### config.mk
export PLATFORM = asap7
export DESIGN_NAME = bfm_result_writer
export DESIGN_NICKNAME = d
export VERILOG_FILES = /design/src/rtl/bfm_result_writer.sv
export SDC_FILE = /design/constraint.sdc
export NUM_CORES = 2
export LEC_CHECK = 0
export BUFFER_PORTS_ARGS = -buffer_cell BUFx2_ASAP7_75t_R
export CORE_UTILIZATION = 60
export CORNER = BC
export DETAILED_ROUTE_END_ITERATION = 10
export HOLD_SLACK_MARGIN = 15.0
export PLACE_DENSITY = 0.79
export SLEW_MARGIN = 20
export SYNTH_ARGS = -nofsm -noshare
export SYNTH_HDL_FRONTEND = slang
export SYNTH_SLANG_ARGS = --single-unit
### constraint.sdc
# times in ps, capacitances in fF
create_clock -name sap_clk -period 620 [get_ports sap_clk]
set_input_delay 93 -clock sap_clk [delete_from_list [all_inputs] [get_ports sap_clk]]
set_output_delay 93 -clock sap_clk [all_outputs]
set_load 10 [all_outputs]
### src/rtl/bfm_result_writer.sv
// Result writer: packs 32-bit match results four to a 128-bit beat, buffers them and writes SAP master bursts.
// Build macro BFM_RESULT_WRITER_THRESH_EN adds cfg_threshold, which drops results whose distance exceeds it.
//
//   state      | meaning
//   S_IDLE     | waiting for a full burst in the FIFO, or for a flush with beats left
//   S_REQ      | write request held until master_request_ack
//   S_DATA     | streaming len beats from the FIFO head
//   S_WAIT_CMP | waiting for master_request_complete, then advance offset/tag
module bfm_result_writer #(
    parameter int BURST_BEATS = 4,
    parameter int FIFO_DEPTH  = 16
) (
    input  logic          sap_clk,
    input  logic          sap_rst,
    input  logic [63:0]   cfg_base_addr,
    input  logic          result_valid,
    output logic          result_ready,
    input  logic [31:0]   result_data,
    input  logic          result_last,
    output logic          master_request,
    input  logic          master_request_ack,
    input  logic          master_request_complete,
    output logic [3:0]    master_request_type,
    output logic [3:0]    master_request_tag,
    output logic [63:0]   master_request_local_address,
    output logic [35:0]   master_request_length,
    output logic          master_dataout_src_rdy,
    input  logic          master_dataout_dst_rdy,
    output logic [3:0]    master_dataout_tag,
    output logic [127:0]  master_dataout,
    output logic          done
`ifdef BFM_RESULT_WRITER_THRESH_EN
    ,
    input  logic [15:0]   cfg_threshold
`endif
);

    localparam int PTR_W = $clog2(FIFO_DEPTH);
    localparam int CNT_W = PTR_W + 1;
    localparam logic [CNT_W-1:0] BURST_C = CNT_W'(BURST_BEATS);
    localparam logic [CNT_W-1:0] DEPTH_C = CNT_W'(FIFO_DEPTH);

    typedef enum logic [1:0] {
        S_IDLE,
        S_REQ,
        S_DATA,
        S_WAIT_CMP
    } state_t;

    state_t             state_q, state_d;
    logic [127:0]       mem_q [FIFO_DEPTH];
    logic [PTR_W-1:0]   wr_ptr_q, rd_ptr_q;
    logic [CNT_W-1:0]   count_q;
    logic [127:0]       pack_q;
    logic [1:0]         lane_q;
    logic               flush_q;
    logic               first_q;
    logic [63:0]        base_q;
    logic [63:0]        offset_q, offset_d;
    logic [CNT_W-1:0]   len_q, len_d;
    logic [CNT_W-1:0]   beats_q, beats_d;
    logic [3:0]         tag_q, tag_d;
    logic               done_q, done_d;

    logic               fifo_full, fifo_empty;
    logic               accept, keep, push, pop;
    logic [127:0]       beat_w;

    assign fifo_full    = (count_q == DEPTH_C);
    assign fifo_empty   = (count_q == '0);
    assign result_ready = !sap_rst && !fifo_full && !flush_q;
    assign accept       = result_valid && result_ready;

`ifdef BFM_RESULT_WRITER_THRESH_EN
    assign keep = accept && (result_data[15:0] <= cfg_threshold);
`else
    assign keep = accept;
`endif

    // A discarded last result still flushes whatever lanes are already packed.
    assign push = accept && ((keep && lane_q == 2'd3) ||
                             (result_last && (keep || lane_q != 2'd0)));

    always_comb begin
        beat_w = pack_q;
        if (keep) begin
            beat_w[{lane_q, 5'b00000} +: 32] = result_data;
        end
    end

    assign master_dataout_src_rdy = (state_q == S_DATA) && !fifo_empty;
    assign pop                    = master_dataout_src_rdy && master_dataout_dst_rdy;

    always_comb begin
        state_d  = state_q;
        len_d    = len_q;
        beats_d  = beats_q;
        offset_d = offset_q;
        tag_d    = tag_q;
        done_d   = 1'b0;
        case (state_q)
            S_IDLE: begin
                if (count_q >= BURST_C || (flush_q && !fifo_empty)) begin
                    len_d   = (count_q >= BURST_C) ? BURST_C : count_q;
                    beats_d = len_d;
                    state_d = S_REQ;
                end else if (flush_q && lane_q == 2'd0) begin
                    // job ended with every result filtered out: nothing to write
                    done_d   = 1'b1;
                    offset_d = '0;
                end
            end
            S_REQ: begin
                if (master_request_ack) begin
                    state_d = S_DATA;
                end
            end
            S_DATA: begin
                if (pop) begin
                    beats_d = beats_q - 1'b1;
                    if (beats_q == CNT_W'(1)) begin
                        state_d = S_WAIT_CMP;
                    end
                end
            end
            S_WAIT_CMP: begin
                if (master_request_complete) begin
                    offset_d = offset_q + 64'({len_q, 4'b0000});
                    tag_d    = tag_q + 4'd1;
                    state_d  = S_IDLE;
                    if (flush_q && fifo_empty && lane_q == 2'd0) begin
                        done_d   = 1'b1;
                        offset_d = '0;
                    end
                end
            end
            default: state_d = S_IDLE;
        endcase
    end

    always_ff @(posedge sap_clk) begin
        if (push) begin
            mem_q[wr_ptr_q] <= beat_w;
        end
    end

    always_ff @(posedge sap_clk) begin
        if (sap_rst) begin
            state_q  <= S_IDLE;
            wr_ptr_q <= '0;
            rd_ptr_q <= '0;
            count_q  <= '0;
            pack_q   <= '0;
            lane_q   <= '0;
            flush_q  <= 1'b0;
            first_q  <= 1'b1;
            base_q   <= '0;
            offset_q <= '0;
            len_q    <= '0;
            beats_q  <= '0;
            tag_q    <= '0;
            done_q   <= 1'b0;
        end else begin
            state_q  <= state_d;
            offset_q <= offset_d;
            len_q    <= len_d;
            beats_q  <= beats_d;
            tag_q    <= tag_d;
            done_q   <= done_d;

            if (accept) begin
                first_q <= 1'b0;
                if (first_q) begin
                    base_q <= cfg_base_addr;
                end
                if (result_last) begin
                    flush_q <= 1'b1;
                end
                if (push) begin
                    pack_q <= '0;
                    lane_q <= '0;
                end else if (keep) begin
                    pack_q <= beat_w;
                    lane_q <= lane_q + 2'd1;
                end
            end
            if (done_d) begin
                flush_q <= 1'b0;
                first_q <= 1'b1;
            end

            if (push) begin
                wr_ptr_q <= wr_ptr_q + 1'b1;
            end
            if (pop) begin
                rd_ptr_q <= rd_ptr_q + 1'b1;
            end
            case ({push, pop})
                2'b10:   count_q <= count_q + 1'b1;
                2'b01:   count_q <= count_q - 1'b1;
                default: count_q <= count_q;
            endcase
        end
    end

    assign master_request               = (state_q == S_REQ);
    assign master_request_type          = (state_q == S_REQ) ? 4'h1 : 4'h0;
    assign master_request_tag           = tag_q;
    assign master_request_local_address = base_q + offset_q;
    assign master_request_length        = 36'({len_q, 4'b0000});
    assign master_dataout_tag           = tag_q;
    assign master_dataout               = master_dataout_src_rdy ? mem_q[rd_ptr_q] : '0;
    assign done                         = done_q;

endmodule

==> impl_metrics.toml <==
[status]
status = "completed"

[power_and_ir_drop]
p_seq_share_pct = 48.1
power_density_nw_per_um2 = 7700
internal_power_uw = 10300
switching_share_pct = 22.6
power_uw = 13300
p_leak_uw = 1.29
pwr-share-comb_pct = 12.1
pwr-share-clk_pct = 39.8
p_sw_uw = 3000
vdd_drop_max_mv = 4.89

[final_layout]
num_antenna_cells = 0
drive_above_1_share_pct = 38.1
finalNonFillerCells = 13400
utilization_pct = 62.5
nNetsFinal = 12900
syn2layout_area_growth_pct = 3.54

[cts]
tritoncts.num_buffers = 116
clk_latency_ps = 94
cts_root_buf = "BUFx16f"
postCtsSetupRepairBufs = 0
cts_tree = "built"
ctsResizeCount = 0
clock_sink_count = 2336
h-tree-depth = 3
clkSlewWorstSetupHoldPaths_ps = 16
clk_path_buf_depth = 3

[global_routing]
grt_pass1_wl_um = 59200
grt_pass1_vias = 103000
gr-total-overflow = 0
grt_max_degree = 149
grt_usage_pct = 15.5

[route]
wl_per_cell_um = 2.99
vias = 118000
drt_pre_antenna_iters = 4
drc = 0
wl_m3_um = 19500
vias_per_cell = 8.80
dr_wl_m4_um = 5780
ant_nets = 0
drt-total-wl_um = 40100
wl_m2_um = 14000
initialDrtViolationCount = 3177

[setup_path]
critPathCaptureType = "output port"
cp.arrival_ps = 489
cp-start-kind = "register"
crit_type = "register to output port"
path_max_fanout = 62
cp.required_ps = 527

[timing]
min_period_over_period_pct = 93.8
worstMarginPinSlew_ps = 271
hold_viol = 0
max_slew_margin_pct = 15.3
fin_setup_tns_ps = 0
fmax_ghz = 1.72
finalClockSkew_ps = 14.7
drv_slew = 0
grt_setup_unrepaired = "no"
setup_viol = 0
layout_min_cycle_time_ps = 582

[placement]
io_buffers = 310
dp_hpwl_um = 24300
dp.cells = 13100
place.gp.congestion = 0.589

[yosys]
syn-mean-instance-area_sq_um = 0.126
yosysWarnings = 1
synth_seq_area_share_pct = 40.9
syn_area_sq_um = 1670
synthArstFlopShare_pct = 0
ys_types = 43
ys_ff_latch = 2336
synthFlopType = "DFFHQNx1"
syn_inst = 13200

[floorplanning]
dieArea_sq_um = 2990
top_level_ports = 347
die_y_um = 54.7
start_util_pct = 60.4
die_w_um = 54.7
rows = 194
core-area_sq_um = 2760

[hold_path]
min_path_type = "primary input to register"

[run]
maxCapViolations = 0
[critical path, stage by stage, from the launching register on]
cell,delay [ps]
DFFHQNx3,79
INVx3,61
BUFx6f,41
OA211x2,54
OR3x1,22
OA211x2,28
OA21x2,17
BUFx2,25
[synthesized netlist by cell type, types with 3 or more instances]
library cell	count	area, sq um
AND2x2	262	22.9
AND3x1	288	25.2
AND4x1	50	5.10
AND5x1	3	0.350
AO211x2	7	1.63
AO21x1	767	67.1
AO221x1	17	2.48
AO22x1	3	0.394
AO31x2	6	1.40
AO32x1	8	0.933
AOI211x1	14	2.45
AOI21x1	24	2.80
AOI221x1	4	0.816
BUFx2	1270	92.6
BUFx3	7	0.612
DFFHQNx1	2336	681
FAx1	3	0.612
INVx1	983	43.0
MAJx2	36	4.72
NAND2x1	2642	231
NAND3x1	4	0.642
NOR2x1	127	11.1
OA211x2	1112	130
OA21x2	2275	232
OA22x2	9	1.31
OA31x2	11	2.41
OAI21x1	165	19.2
OAI22x1	11	1.60
OR2x2	49	4.29
OR3x1	446	39.0
OR4x1	43	4.39
OR5x1	16	1.87
XNOR2x2	55	8.82
XOR2x2	124	19.9
[path summary, 6_finish.rpt]
check / slack [ps] / from / end / cells after the start
max: 38 / register / master_dataout[80] / 7
min: 33 / cfg_base_addr[8] / base_q[8] / 3
min reg2reg: 35 / first_q / first_q / 1
max reg2reg: 165 / count_q[0] / mem_q[1][24] / 8
[registers in the layout, indices dropped and copies added, names as in the netlist, named ones only]
name,flops
mem_q,2048
pack_q,128
base_q,64
offset_q,60
beats_q,5
count_q,5
master_dataout_tag,4
rd_ptr_q,4
wr_ptr_q,4
len_q,3
lane_q,2
state_q,2
done,1
first_q,1
flush_q,1
[metal layers]
metal / GRT usage [%] / part of all wire (%)
M7: 0 / 0.0075
M6: 0 / 0.027
M4: 4.11 / 14
M5: 2.08 / 2.0
M2: 37.1 / 35
M3: 32.0 / 49
[metrics by stage]
step	worst slack, ps	hold slack [ps]	area [sq um]
floorplan	231	33.6	1670
global placement	139	34.5	1650
detailed placement	139	35.3	1650
CTS	45.1	15.5	1720
global route	39.0	26.1	1720
finish	38.2	33.1	1720
[power groups by stage]
| stage | registers, uW | logic, uW | clock network, uW |
|---|---|---|---|
| floorplan | 6560 | 1450 | 0 |
| global placement | 6590 | 1550 | 0 |
| detailed placement | 6590 | 1570 | 0 |
| CTS | 6390 | 1590 | 5280 |
| global route | 6390 | 1660 | 5440 |
| finish | 6390 | 1610 | 5280 |
[what timing repair did]
item | 4_1_cts | 5_1_grt
hold endpoints to repair | 72 | 0
hold buffers | 112 | 0
setup endpoints to repair | 0 | 0
[area by class of cell]
cell class	count	area [sq um]
Tap cell	584	17.0
Multi-Input combinational cell	8591	850
Inverter	983	43.1
Clock inverter	32	4.07
Timing Repair Buffer	687	62.5
Fill cell	13400	1030
Clock buffer	183	65.3
Tie cell	36	1.57
Sequential cell	2336	681
[cells in the final DEF (no fill, tap or decap), drive strengths merged, types with 4 or more instances in the layout]
cell	n
XOR2	124
MAJ	36
OR2	49
AO221	17
OR4	43
NAND2	2642
AND3	288
AO32	8
AOI221	4
OAI22	11
AO21	767
AND2	263
OR3	447
AO211	7
AO31	6
INV	1011
OA211	1112
OA21	2275
OR5	16
BUF	870
OA31	11
AOI21	24
OA22	9
OAI21	165
AND4	50
TIELO	36
XNOR2	55
DFFHQN	2336
NAND3	4
CKINVDC	4
AOI211	14
NOR2	127
[logic make-up after synthesis]
family                   count (synthesis)  synth area share, %
AND/OR/NAND/NOR                       3934                 20.8
adder cells (fa/ha/maj)                 39                0.320
XOR/XNOR                               179                 1.72
AO/OA/AOI/OAI                         4439                 28.1
flip-flops                            2336                 40.9
other                                    1              0.00263
buffers and inverters                 2261                 8.18
Power figures use the tool's default switching activity.
